[config.mk]
export PLATFORM = asap7
export DESIGN_NAME = mem_arbiter
export DESIGN_NICKNAME = d
export VERILOG_FILES = /design/src/rtl/mem_arbiter.sv
export SDC_FILE = /design/constraint.sdc
export NUM_CORES = 1
export LEC_CHECK = 0
export ABC_AREA = 1
export ABC_CLOCK_PERIOD_IN_PS = 970
export BUFFER_PORTS_ARGS = -buffer_cell BUFx2_ASAP7_75t_R
export CAP_MARGIN = 20
export CELL_PAD_IN_SITES_DETAIL_PLACEMENT = 0
export CELL_PAD_IN_SITES_GLOBAL_PLACEMENT = 2
export CORE_AREA = 1 1 15.3 19.1
export CORNER = WC
export CTS_BUF_LIST = BUFx16f_ASAP7_75t_R
export DETAILED_ROUTE_END_ITERATION = 8
export DIE_AREA = 0 0 16.3 20.1
export PLACE_DENSITY = 0.85
export SLEW_MARGIN = 20
export SYNTH_ARGS = -nofsm -noshare
export SYNTH_HDL_FRONTEND = slang
export SYNTH_SLANG_ARGS = --single-unit
[constraint.sdc]
# times in ps, capacitances in fF
create_clock -name clk -period 970 [get_ports clk]
set_clock_uncertainty 15 [all_clocks]
set_input_delay 97 -clock clk [delete_from_list [all_inputs] [get_ports clk]]
set_output_delay 97 -clock clk [all_outputs]
set_load 3 [all_outputs]
[src/rtl/mem_arbiter.sv]
// Two-master, one-slave arbiter for the sel/ack memory bus.
// Round-robin or fixed-priority grant, registered slave request, timeout error completion.
module mem_arbiter #(
  parameter int          PRIORITY_MODE  = 0,
  parameter int unsigned TIMEOUT_CYCLES = 256,
  parameter logic [31:0] TIMEOUT_DATA   = 32'hDEADBEEF
) (
  input  logic        clk,
  input  logic        reset_i,

  input  logic        m0_sel_i,
  input  logic [31:0] m0_addr_i,
  input  logic        m0_we_i,
  input  logic [3:0]  m0_wr_mask_i,
  input  logic [31:0] m0_data_out_i,
  output logic [31:0] m0_data_in_o,
  output logic        m0_ack_o,

  input  logic        m1_sel_i,
  input  logic [31:0] m1_addr_i,
  input  logic        m1_we_i,
  input  logic [3:0]  m1_wr_mask_i,
  input  logic [31:0] m1_data_out_i,
  output logic [31:0] m1_data_in_o,
  output logic        m1_ack_o,

  output logic        s_sel_o,
  output logic [31:0] s_addr_o,
  output logic        s_we_o,
  output logic [3:0]  s_wr_mask_o,
  output logic [31:0] s_data_out_o,
  input  logic [31:0] s_data_in_i,
  input  logic        s_ack_i,

  output logic        owner_o,
  output logic        busy_o,
  output logic        timeout_o
);

  // A disabled timeout still keeps a 1-bit (saturating, otherwise unused) timer.
  localparam int TW = (TIMEOUT_CYCLES == 0) ? 1 : $clog2(TIMEOUT_CYCLES + 1);
  localparam logic [TW-1:0] T_LAST = (TIMEOUT_CYCLES == 0) ? '0 : TW'(TIMEOUT_CYCLES - 1);
  localparam logic [TW-1:0] T_MAX  = '1;

  typedef enum logic [1:0] {IDLE, BUSY, ERR} state_t;

  state_t        state, state_d;
  logic [TW-1:0] timer;
  logic          grant, grant_m1;
  logic          done;

  // NOTE: every signal driven here gets a default first, so no path leaves it unassigned (no latch).
  always_comb begin
    state_d  = state;
    grant    = 1'b0;
    grant_m1 = 1'b0;
    unique case (state)
      IDLE: begin
        if (m0_sel_i || m1_sel_i) begin
          grant = 1'b1;
          if (m0_sel_i && m1_sel_i) grant_m1 = (PRIORITY_MODE == 0) && !owner_o;
          else                      grant_m1 = m1_sel_i;
          state_d = BUSY;
        end
      end
      BUSY: begin
        if (s_ack_i)                                         state_d = IDLE;
        else if (TIMEOUT_CYCLES != 0 && timer == T_LAST)     state_d = ERR;
      end
      ERR:     state_d = IDLE;
      default: state_d = IDLE;
    endcase
  end

  // NOTE: sequential state uses non-blocking assignments so every register sees pre-edge values.
  always_ff @(posedge clk or posedge reset_i) begin
    if (reset_i) state <= IDLE;
    else         state <= state_d;
  end

  always_ff @(posedge clk or posedge reset_i) begin
    if (reset_i) begin
      s_sel_o      <= 1'b0;
      s_we_o       <= 1'b0;
      s_addr_o     <= '0;
      s_wr_mask_o  <= 4'b1111;
      s_data_out_o <= '0;
      owner_o      <= 1'b1;
      timer        <= '0;
    end else begin
      unique case (state)
        IDLE: begin
          if (grant) begin
            owner_o      <= grant_m1;
            s_sel_o      <= 1'b1;
            s_addr_o     <= grant_m1 ? m1_addr_i     : m0_addr_i;
            s_we_o       <= grant_m1 ? m1_we_i       : m0_we_i;
            s_wr_mask_o  <= grant_m1 ? m1_wr_mask_i  : m0_wr_mask_i;
            s_data_out_o <= grant_m1 ? m1_data_out_i : m0_data_out_i;
            timer        <= '0;
          end
        end
        BUSY: begin
          if (state_d != BUSY) begin
            s_sel_o <= 1'b0;
            s_we_o  <= 1'b0;
          end else if (timer != T_MAX) begin
            timer <= timer + 1'b1;
          end
        end
        default: ;
      endcase
    end
  end

  // Completion is the slave ack while BUSY, or the forced error cycle; only the owner sees it.
  assign done         = (state == BUSY && s_ack_i) || (state == ERR);
  assign m0_ack_o     = done && !owner_o;
  assign m1_ack_o     = done &&  owner_o;
  assign m0_data_in_o = (state == ERR && !owner_o) ? TIMEOUT_DATA : s_data_in_i;
  assign m1_data_in_o = (state == ERR &&  owner_o) ? TIMEOUT_DATA : s_data_in_i;
  assign busy_o       = (state != IDLE);
  assign timeout_o    = (state == ERR);

endmodule

=== Word level (Yosys, flattened, before mapping) ===
Index checks and enable logic that the tools add are counted.

* Add/sub/neg operators: 1
* Eq/ne operators: 9
* Multiplexer cells: 24
* Reductions and logical operators: 15

{| class="wikitable"
|+ Operators with widths
! kind !! count
|-
| two-way mux 32 bit || 4
|-
| two-way mux 9 bit || 3
|-
| case mux 9 bit (2 select lines) || 1
|-
| adder 9 x 1 -> 9 bit (second input constant) || 1
|-
| equality test 9 x 8 -> 1 bit (second input constant) || 1
|-
| two-way mux 1 bit || 9
|-
| inequality test 9 bit (second input constant) || 1
|-
| inequality test 2 bit (second input constant) || 4
|-
| logical AND 1 bit || 6
|-
| two-way mux 2 bit || 3
|-
| two-way mux 4 bit || 1
|-
| case mux 1 bit (2 select lines) || 2
|-
| case mux 2 bit (2 select lines) || 1
|-
| AND reduction 4 bit || 1
|-
| nonzero test 2 bit || 2
|-
| AND reduction 3 bit || 1
|-
| equality test 2 x 1 -> 1 bit (second input constant) || 1
|-
| equality test 2 bit (second input constant) || 1
|-
| logical NOT 2 bit || 1
|-
| logical OR 1 bit || 2
|-
| inequality test 2 x 1 -> 1 bit (second input constant) || 1
|-
| AND reduction 2 bit || 1
|-
| logical NOT 1 bit || 1
|}

* Register bits: 82
* Input bits: 175
* Word-level logic and storage cells: 57

=== Depth between registers and ports, before layout ===
Gate-level depths: netlist of the first run.

* Word-level depth: 7
* Depth in mapped cells: 8
* Gate-level depth less buffers: 8

=== Worst setup path after synthesis of the first run ===
OpenSTA, ideal clock, no wires.

* Kind: register to output
* From: register state[0]
* To: output m0_ack_o
* Arrival time: 327.9 ps
* Required time: 858.0 ps
* Path slack: 530.1 ps
* Cell stages (with the launch flop): 6
* Path buffers: 1
* Cells stage by stage: DFFASRHQNx1 > INVx1 > NOR2x1 > BUFx2 > AO21x1 > AND2x2

* Word-level cells in the longest chain between the ends: 4
* Elaborated cells between the ends (all ways): 5
* Classes of those cells: 2 x eq/ne; 3 x reduce/logical

{| class="wikitable"
|+ RTL lines
! item !! RTL line !! text
|-
| start, declared || 47 || <nowiki>state_t state, state_d;</nowiki>
|-
| start signal, assigned || 78 || <nowiki>else state <= state_d;</nowiki>
|-
| equality test 2 x 1 -> 1 bit || 117 || <nowiki>assign done = (state == BUSY && s_ack_i) || (state == ERR);</nowiki>
|-
| logical AND 1 bit || 117 ||
|-
| logical OR 1 bit * || 117 ||
|-
| logical AND 1 bit * || 118 || <nowiki>assign m0_ack_o = done && !owner_o;</nowiki>
|-
| end, declared || 17 || <nowiki>output logic m0_ack_o,</nowiki>
|}

Mark *: on every way between the ends. The rest lies on a longest branch, timed or not.

=== Worst setup path in the final report of the first run ===
Same ends and word-level chain as after synthesis.

==> results of run 1 <==
per-layer routing:
layer / wire (um) / part of all wire (%) / up-vias
M1: - / - / 2589
M5: 210 / 8.8 / 0
M3: 1054 / 44 / 466
M4: 285 / 12 / 152
M6: 0 / 0 / 0
M7: 0 / 0 / -
M2: 826 / 35 / 3641
kinds of logic after synthesis:
kind of cell           share of synthesized area (%)
DFF                                            41.12
buffers and inverters                          10.92
other                                        0.05786
and+or+nand+nor                                17.43
AOI/OAI and AO/OA                              30.47
registers in the layout, indices dropped and copies added (netlist names):
name          count
s_addr_o         32
s_data_out_o     32
timer             9
s_wr_mask_o       4
state             2
owner_o           1
s_sel_o           1
s_we_o            1
critical path: cells and delay by family, from the launching register on:
family,cells,cell delay [ps]
AOI/OAI and AO/OA,1,53
buffers and inverters,3,200
DFF,1,122
and+or+nand+nor,2,107
how the worst max path moves through the flow:
stage / startpoint / to / slack (ps)
2_1_floorplan: reset_i / owner_o$_DFFE_PP1P_ / 346
3_3_place_gp: state[0]$_DFF_PP0_ / s_data_out_o[3]$_DFFE_PP0P_ / 345
3_5_place_dp: state[0]$_DFF_PP0_ / s_addr_o[25]$_DFFE_PP0P_ / 344
4_1_cts: state[0]$_DFF_PP0_ / m0_ack_o / 303
5_1_grt: state[0]$_DFF_PP0_ / m0_ack_o / 277
6_report: state[0]$_DFF_PP0_ / m0_ack_o / 308
layout by cell type (no fill, tap or decap), types with 4 or more instances in the layout:
cell type / synthesis / final
BUFx2_ASAP7_75t_R: 36 / 317
INVx1_ASAP7_75t_R: 96 / 96
DFFASRHQNx1_ASAP7_75t_R: 82 / 82
TIEHIx1_ASAP7_75t_R: 1 / 82
OR3x1_ASAP7_75t_R: 69 / 69
OA21x2_ASAP7_75t_R: 68 / 68
AO22x2_ASAP7_75t_R: 68 / 68
AO21x1_ASAP7_75t_R: 53 / 52
NAND2x1_ASAP7_75t_R: 35 / 35
NOR2x1_ASAP7_75t_R: 28 / 28
BUFx16f_ASAP7_75t_R: 0 / 9
AND3x1_ASAP7_75t_R: 8 / 8
INVx2_ASAP7_75t_R: 1 / 6
AOI21x1_ASAP7_75t_R: 6 / 6
OAI21x1_ASAP7_75t_R: 6 / 6
AND2x2_ASAP7_75t_R: 4 / 4
stage by stage:
stage	setup WS, ps	hold WS, ps	area, sq um	power, mW
detailed placement	343.9	72.97	102.7	0.3410
finish	307.7	50.46	106.0	0.4220
global route	277.5	49.40	106.0	0.4375
CTS	302.9	47.81	106.0	0.4251
global placement	345.2	72.73	102.7	0.3412
floorplan	346.3	64.91	79.14	0.2817
report_power, final:
group / switching, mW / internal [mW] / total, mW
logic: 0.118 / 0.0922 / 0.211
clock network: 0.0323 / 0.0509 / 0.0833
registers: 0.0105 / 0.117 / 0.128
layout make-up:
type,instances,share of cell area (%)
Clock buffer,9,2.724
Tie cell,82,3.384
Timing Repair Buffer,322,22.30
Multi-Input combinational cell,350,34.19
Sequential cell,82,29.33
Inverter,97,4.086
Tap cell,132,3.632
Clock inverter,7,0.3577
==> impl_summary.md, run 1 <==
Critical path
Across all register-to-register paths, the minimum setup slack is 342 ps. In this design, the critical path's most frequently occurring cell is BUFx2_ASAP7_75t_R. Walking the worst path, the cells encountered are INVx1 -> NOR2x1 -> BUFx2 -> AO21x1 -> AND2x2 -> BUFx2.

The slowest stage of the critical path belongs to the cell DFFASRHQNx1_ASAP7_75t_R. The reg-to-reg critical path endpoint is s_data_out_o[3]$_DFFE_PP0P_. The maximum fanout encountered on the critical timing path is 37.

The worst reg2reg path depth is 6. For the worst setup path, the data arrival time is 550 ps. The nature of the critical path startpoint is a register. The worst setup path is captured at a primary output. The maximum single-stage delay on the critical path is 122 ps. STA puts the critical path data required time at 858 ps. The critical path in this run is classified as reg2out. The source of the worst register-to-register timing path is state[0]$_DFF_PP0_.

CTS
Counting the buffers created by CTS gives 9. After clock tree synthesis, the clock-pin slew on the worst setup and hold paths is 16 ps. The number of hold buffers added after CTS is 0.

The clock tree buffer depth is 2. CTS placed an instance of BUFx16f_ASAP7_75t_R at the clock tree root. The clock latency of the later-clocked register in the worst-skew pair is 66 ps. The CTS H-tree depth is 3. Buffers added to address setup during post-CTS repair amount to 0. TritonCTS built the clock tree. The number of gates resized after CTS was 0. The clock drives 82 sinks.

Routing
The number of optimization iterations in the first detailed-route pass is 4. In the routed layout, each cell is associated on average with a via count of 6.335. The initial DRC count is 113. The routed layout has 6848 vias. After detailed routing, the average wire length per cell comes to 2.198 um.

The number of nets with antenna violations after detailed routing is 0. The final layout contains routed wiring with a total length of 2.376 mm. After detailed routing, the number of remaining DRC violations is 0.

STA
Setup repair after global routing left no endpoint under its margin. At the pin with the least slew margin, the transition time is 227.7 ps. Measured against its own limit, the worst slew margin works out to 28.85%. The worst path in the final design needs a cycle of 662.3 ps, including I/O delays and setup. The final clock period utilization by the worst path is 68.28%. The summed negative setup slack over all endpoints is 0 ps. The hold violation count in the final report is 0. The highest achievable clock rate is 1510 MHz. The number of pins exceeding their max-slew limit in the final report is 0.

Setup violations remaining at the end of the flow were counted as 0.

Hold path
The end point of the worst hold path is s_we_o$_DFFE_PP0P_. The type of the tightest min-delay check is in2reg. The startpoint of the tightest hold check path is m0_we_i. The hold path depth is 3.

Global routing
The M3 routing resource usage after global routing is 16.09%. The aggregate global routing overflow is 0. In this run the most used layer during global routing was M2. Global routing consumed, over all layers together, 8.640% of the routing resources. The M4 global-route usage is 3.863%.

The M2 global-route usage is 17.53%. The largest net degree at the start of global routing is 72. The first-pass GRT wire length is 3.536 mm. The number of global-route vias before repair is 6509.

Synthesis
In this run the mean area of a mapped cell was 0.1303 sq um. In the synthesized netlist, the cells that appear most often are INVx1_ASAP7_75t_R (96), DFFASRHQNx1_ASAP7_75t_R (82), OR3x1_ASAP7_75t_R (69). Synthesis produced a netlist whose cell count is 580. Counting flops with an async set or reset pin after synthesis yields a share of 100.0%. Sorting the synthesized cells by area gives the leading types as DFFASRHQNx1_ASAP7_75t_R (41%), AO22x2_ASAP7_75t_R (13%), OA21x2_ASAP7_75t_R (9.2%), OR3x1_ASAP7_75t_R (8.0%), AO21x1_ASAP7_75t_R (6.1%). Among all flip-flop cells after synthesis, the most frequent one is DFFASRHQNx1_ASAP7_75t_R. Synthesis inferred 82 register bits. DFFASRHQNx1_ASAP7_75t_R takes more of the synthesized area than any other cell.

INVx1_ASAP7_75t_R is the most common cell in the netlist. The sequential fraction of the synthesis area is 41.12%. The number of warnings issued by yosys is 1. After synthesis the cells add up to 75.60 sq um. The number of distinct standard cells referenced by the synthesized netlist is 21. The synthesized design devotes to its leading area cell type 41.12% of total area.

Layout
The count of non-filler cells in the finished layout is 1081. The net count reported at finish is 1119. Measured on the finished design, the core utilization comes to 41.72%. The area growth from synthesis to layout is 40.19%. The total of fill cells in the finished design is 1368. The number of antenna diodes in the final layout is 0.

The share of cells above drive strength 1 is 51.00%. The area of the multi-input gates is 36.23 sq um. The area taken by flip-flops and latches is 31.08 sq um.

Die
314 I/O pins were placed. The starting utilization of the core area is 29.76%. The die is 20.10 um tall. The chip width is 16.30 um. The area of the die is 327.6 sq um.

The floorplan has 66 rows. The region available for standard cell placement spans 254.0 sq um.

Power
In this run the power density over the cells is 3981 mW/mm^2. The peak supply drop is 1.052 mV. Summed over all cells, the static leakage comes to 1025 nW.

Placement
The count of input and output buffers is 313. Detailed placement finished with a half-perimeter wire length of 1.770 mm. Routability-driven placement finished with a final weighted congestion of 0.5636. The instance count after placement with tap cells included is 1065.

Outcome
The flow ran to the end, and the final reports show no timing, DRC or antenna violations.

Run
Max-cap violations in this run came to 0.
Note: power is estimated with default switching activity, not from simulation.
==> run 2: changes to the inputs <==
ABC_CLOCK_PERIOD_IN_PS = 575   (was 970)
CORE_AREA = 1 1 16.7 20.8   (was 1 1 15.3 19.1)
DIE_AREA = 0 0 17.7 21.8   (was 0 0 16.3 20.1)
PLACE_DENSITY = 0.75   (was 0.85)
clock period = 575 ps   (was 970 ps; I/O delays follow)
==> impl_summary.md, run 2 (same netlist as run 1, synthesis figures left out) <==
Outcome
The flow ran to the end, and the final reports show no timing, DRC or antenna violations.

Routing
The number of nets with antenna violations after detailed routing is 0. The number of optimization iterations in the first detailed-route pass is 4. The DRC violations left is 0. The detailed router finished its first iteration with 116 violations.

Dividing the detail-routed via count by the number of cells gives 6.195. In the detailed route, the total length drawn on M4 is 264 um. The post-detailed-routing wire length is 2.453 mm. The final route contains 6827 vias. After detailed routing, the average wire length per cell comes to 2.226 um. The detailed router put a total of 876 um of wire on M2. Summed over all nets, wire length on M3 after detailed routing comes to 1.111 mm.

Die
The starting utilization of the core area is 24.49%. The chip width is 17.70 um. 314 I/O pins were placed. In this run the standard cell core region covers 308.7 sq um. From bottom edge to top edge, the die measures 21.80 um. The die covers 385.9 sq um. The floorplan row count is 73.

CTS
The post-cts gate resize count is 0. The buffers inserted during post-CTS setup optimization is 0. The number of hold buffers added after CTS is 0. The clock net sink count is 82. The H-tree was split into 3 levels.

The longest clock path from root to sink contains 2 buffers. The later pin in the worst-skew pair is clocked with a latency of 66 ps. Clock-pin slew was measured on the worst setup and hold paths at 16 ps. The cell at the root of the clock tree is BUFx16f_ASAP7_75t_R. TritonCTS built the clock tree. Counting the buffers created by CTS gives 9.

Critical path
Together, buffers and inverters on the worst path number 3. The worst setup path is captured at a primary output. Walking the worst path, the cells encountered are INVx1 -> NOR2x1 -> BUFx3 -> AO21x1 -> BUFx2. In this run the worst path has a maximum fanout of 47.

The largest single stage delay on the critical path is 128 ps. In this run the register-to-register setup slack is 90 ps. By startpoint and endpoint, the worst setup path is classified as reg2out. The startpoint identified for the worst register-to-register timing path is state[0]$_DFF_PP0_. The arrival time of data at the critical path endpoint is 462 ps. The nature of the critical path startpoint is a register. The cell family contributing the most delay on the critical path is buffers and inverters.

The reg-to-reg critical path endpoint is s_data_out_o[10]$_DFFE_PP0P_. The worst reg2reg path depth is 6. In this run the number of cells on the critical path is 5. The slowest stage of the critical path belongs to the cell DFFASRHQNx1_ASAP7_75t_R. STA puts the critical path data required time at 502 ps.

Global routing
The aggregate global routing overflow is 0. The number of global-route vias before repair was 6529. For this run, the total global-route usage over all layers was measured as 7.515%.

The first global-routing pass estimated 3.626 mm of wire. Entering global routing, the biggest net connects 70 pins.

Placement
Routability-driven placement finished with a final weighted congestion of 0.5524. The detailed placement HPWL is 1.838 mm. The instance count after placement with tap cells included is 1084. The count of input and output buffers is 313.

Layout
In the final layout, the multi-input gates occupy 36.23 sq um. After filler insertion, the fill cell instance count of the layout stands at 1563. The area taken by flip-flops and latches is 31.08 sq um. The most common cell after layout, fill and taps aside is BUFx2_ASAP7_75t_R. Once layout is complete, the cells apart from fillers number 1102. After the last flow step, the layout net total stands at 1127.

The area growth from synthesis to layout is 42.35%. The total inserted antenna cells is 0. In the layout the commonest cells are BUFx2_ASAP7_75t_R (320), INVx1_ASAP7_75t_R (94), DFFASRHQNx1_ASAP7_75t_R (82), TIEHIx1_ASAP7_75t_R (82), OR3x1_ASAP7_75t_R (69). In the final layout, the registers with the most flip-flops are s_addr_o x32, s_data_out_o x32, timer x9.

The share of cells above drive strength 1 is 51.57%.

STA
The measured slew at the worst slew-check pin is 215.4 ps. The final clock period utilization by the worst path is 92.93%. The hold violation count in the final report is 0. Based on the critical path, the design can be clocked at up to 1872 MHz. The routed design could run at a clock period as short as 534.3 ps. The worst hold slack across all endpoints is 10.50 ps. Setup repair after global routing left no endpoint under its margin. Setup violations remaining at the end of the flow were counted as 0. The number of pins exceeding their max-slew limit in the final report is 0. Summed over all failing endpoints, the final setup total negative slack is 0 ps.

The worst slew slack as a fraction of its limit is 32.68%.

Power
The peak supply drop is 2.104 mV. The power density over the cells is 6668 mW/mm^2. Summing internal, switching and leakage power gives 0.7175 mW. In this run the static leakage power is 1050 nW.

Run
The count of max-cap constraint violations is 0.

Hold path
The type of the tightest min-delay check is in2async.
[run 2: cell types whose count changed in the layout (fill, tap and decap cells not counted), sizes merged]
| cell | before | now |
|---|---|---|
| BUF | 331 | 339 |
| INV | 104 | 103 |
[run 2: layer usage]
layer | vias up | GRT usage (%)
M7 | - | 0
M6 | 2 | 0
M5 | 2 | 4.379
M4 | 161 | 3.615
M3 | 466 | 14.12
M2 | 3592 | 15.09
M1 | 2604 | -
[run 2: per-stage QoR]
stage | utilization, % | cell area [sq um] | setup WS (ps)
floorplan | - | 79.15 | 145.1
global placement | 33.56 | 103.6 | 105.7
detailed placement | 33.56 | 103.6 | 104.3
CTS | 34.63 | 106.9 | 38.73
global route | 34.87 | 107.6 | 22.40
finish | 34.87 | 107.6 | 40.68
[run 2: worst register-to-register path, stage by stage, from the launching register on]
cell,delay [ps]
DFFASRHQNx1_ASAP7_75t_R,122
NAND2x2_ASAP7_75t_R,34
BUFx6f_ASAP7_75t_R,52
NOR2x2_ASAP7_75t_R,42
BUFx3_ASAP7_75t_R,80
OA21x2_ASAP7_75t_R,75
AO22x2_ASAP7_75t_R,32
[run 2: worst max path at each step]
stage                       start                    endpoint  slack, ps
6_report       state[0]$_DFF_PP0_            m0_data_in_o[12]         41
5_1_grt        state[0]$_DFF_PP0_            m0_data_in_o[18]         22
4_1_cts        state[0]$_DFF_PP0_            m0_data_in_o[12]         39
3_5_place_dp   state[1]$_DFF_PP0_        timer[2]$_DFFE_PP0P_        104
3_3_place_gp   state[0]$_DFF_PP0_  s_wr_mask_o[2]$_DFFE_PP1P_        106
2_1_floorplan  state[1]$_DFF_PP0_        timer[0]$_DFFE_PP0P_        145
[run 2: layout make-up]
type | instances | share of cell area (%)
repair buffers | 330 | 23.06
flip-flops and latches | 82 | 28.89
clock inverters | 6 | 0.3929
multi-input cells | 350 | 33.67
tie cells | 82 | 3.333
clock buffers | 9 | 2.683
inverters | 97 | 4.024
well taps | 146 | 3.956
[run 2: report_power, final]
| group | internal, mW | switching (mW) | total (mW) |
|---|---|---|---|
| logic | 0.158 | 0.200 | 0.359 |
| registers | 0.197 | 0.0180 | 0.216 |
| clock network | 0.0868 | 0.0565 | 0.143 |
| total | 0.442 | 0.274 | 0.718 |
==> run 3: changes to the inputs <==
RECOVER_POWER = 50   (was default)
==> impl_summary.md, run 3 (same netlist as run 1, synthesis figures left out) <==
Outcome
The flow ran to the end, and the final reports show no timing, DRC or antenna violations.

Critical path
STA puts the critical path data required time at 502 ps. The startpoint-to-endpoint class of the critical path is reg2out. The source of the worst register-to-register timing path is state[0]$_DFF_PP0_. The most critical setup path has its startpoint at state[0]$_DFF_PP0_.

The worst setup path is launched from a register. Along the worst path, the maximum fanout reaches 47. The arrival time of data at the critical path endpoint is 462 ps. The capturing element type of the critical path is a primary output.

Routing
The number of optimization iterations in the first detailed-route pass is 3. The number of vias in the routed layout is 6817. The total M3 wirelength after detailed routing is 1.100 mm.

After detailed routing, the total wire length is 2.449 mm. The number of nets with antenna violations after detailed routing is 0. The DRC violations left is 0. The initial DRC count is 93. The wire length the detailed router placed on M2 is 881 um.

Dividing the detail-routed wire length by the instance count gives 2.222 um. In the detailed route, the total length drawn on M4 is 264 um. The detailed-route vias per instance is 6.186.

Global routing
The aggregate global routing overflow is 0. Entering global routing, the biggest net connects 70 pins. The number of global-route vias before repair is 6529.

The first global-routing pass estimated 3.626 mm of wire. The global-route usage over all layers is 7.515%.

STA
Setup repair after global routing left no endpoint under its margin. The final clock period utilization by the worst path is 92.92%. The hold violation count in the final report came to 0. For the pin with the worst max-slew slack, the measured transition is 216.6 ps.

The worst slew slack as a fraction of its limit is 32.30%. Setup total negative slack on the finished layout was measured at 0 ps. The highest achievable clock rate is 1872 MHz. The clock period minus final worst setup slack is 534.3 ps. The worst path meets setup with 40.73 ps of slack. The number of pins exceeding their max-slew limit in the final report is 0. Setup violations remaining at the end of the flow were counted as 0.

Placement
In this run the tool buffered the top-level ports with 313 buffer cells. Counting tap cells, the placed design contains a total of 1084 instances. The detailed placement HPWL is 1.838 mm. The total cell area at the placement stage is 103.6 sq um. Timing analysis after detailed placement gives a worst setup slack of 104.3 ps. Routability-driven placement finished with a final weighted congestion of 0.5524.

Layout
The largest registers in the layout are s_addr_o x32, s_data_out_o x32, timer x9. The multi-input combinational cells in the finished layout cover a total of 36.23 sq um. The share of cells above drive strength 1 is 51.46%. The total of fill cells in the finished design is 1570. In the layout the commonest cells are BUFx2_ASAP7_75t_R (322), INVx1_ASAP7_75t_R (95), DFFASRHQNx1_ASAP7_75t_R (82), TIEHIx1_ASAP7_75t_R (82), OR3x1_ASAP7_75t_R (69).

The repair_antennas step left the layout with diodes totalling 0. The most common cell after layout, fill and taps aside is BUFx2_ASAP7_75t_R. The area growth from synthesis to layout is 41.64%. The area taken by flip-flops and latches is 31.08 sq um. With fillers left out, the area of the finished cells amounts to 107.1 sq um. The count of non-filler cells in the finished layout is 1102.

The net count of the finished layout is 1127.

Die
The die covers 385.9 sq um. The chip width is 17.70 um. 314 I/O pins were placed.

The floorplan step defined a core boundary enclosing 308.7 sq um. After floorplanning, the core was divided into 73 placement rows. Once the floorplan was initialized, standard cells occupied 24.49% of the core. The floorplan step set the die height to 21.80 um.

CTS
The clock transition at the registers of the reported paths is 16 ps. TritonCTS built the clock tree. In this run, post-CTS hold repair placed 0 buffers. The number of CTS-inserted buffers is 9. The clock tree synthesis step divided the H-tree into 3 levels. CTS placed an instance of BUFx16f_ASAP7_75t_R at the clock tree root. The buffers inserted during post-CTS setup optimization is 0. The tree built by TritonCTS fans out to 82 sinks. Gates resized during post-CTS repair numbered 0. In this run the deepest clock path goes through 2 buffers. The clock latency of the later-clocked register in the worst-skew pair is 66 ps.

Power
Across the VDD grid, the largest voltage drop is 2.103 mV. The power density over the cells is 6690 mW/mm^2. The leakage power total is 1036 nW.

Hold path
The startpoint of the tightest hold check path is m0_we_i. The type of the tightest min-delay check is in2reg.

Run
Max-cap violations in this run came to 0.
run 3: cell types whose count changed in the layout (fill, tap and decap cells not counted):
cell / before / now
INVx4_ASAP7_75t_R: 1 / 0
INVx1_ASAP7_75t_R: 94 / 95
BUFx2_ASAP7_75t_R: 320 / 322
BUFx16f_ASAP7_75t_R: 11 / 9
run 3: area by class of cell:
class                           instances  area share [%]
Timing Repair Buffer                  330           22.71
Clock inverter                          6          0.3949
Tap cell                              146           3.976
Tie cell                               82           3.350
Inverter                               97           4.003
Clock buffer                            9           2.696
Multi-Input combinational cell        350           33.84
Sequential cell                        82           29.03
run 3: through the flow:
step                power, mW  hold slack (ps)  utilization [%]
global placement       0.5805            69.59            33.56
floorplan              0.4743            52.41                -
CTS                    0.7255            8.522            34.63
global route           0.7459            9.341            34.69
finish                 0.7163            11.42            34.69
detailed placement     0.5792            68.40            33.56
run 3: power breakdown:
group          total (mW)  switching [mW]  internal (mW)  leakage [nW]
Clock               0.143          0.0563         0.0868          69.7
Combinational       0.358           0.200          0.157           777
Sequential          0.216          0.0180          0.197           190
Total               0.716           0.274          0.441          1040
run 3: worst paths after layout:
kind / end / slack (ps) / depth (start not counted)
max in group asynchronous: s_data_out_o[10]$_DFFE_PP0P_ / 122 / 6
hold reg to reg: s_sel_o$_DFFE_PP0P_ / 70 / 1
min in group asynchronous: s_addr_o[10]$_DFFE_PP0P_ / 18 / 3
setup reg to reg: s_data_out_o[10]$_DFFE_PP0P_ / 89 / 6
hold / removal: s_we_o$_DFFE_PP0P_ / 11 / 3
setup / recovery: m0_data_in_o[12] / 41 / 5
run 3: routing by layer:
metal  vias to the layer above  share of wire, %  track usage (%)
M4                         163                11            3.615
M1                        2604                 -                -
M5                           2               8.2            4.379
M2                        3571                36            15.09
M3                         475                45            14.12
M6                           2                 0                0
M7                           -                 0                0
run 3: worst max-delay path: stages (launching register included):
cell and delay (ps):
DFFASRHQNx1_ASAP7_75t_R 128, INVx1_ASAP7_75t_R 45, NOR2x1_ASAP7_75t_R 38, BUFx3_ASAP7_75t_R 79
AO21x1_ASAP7_75t_R 53, BUFx2_ASAP7_75t_R 38
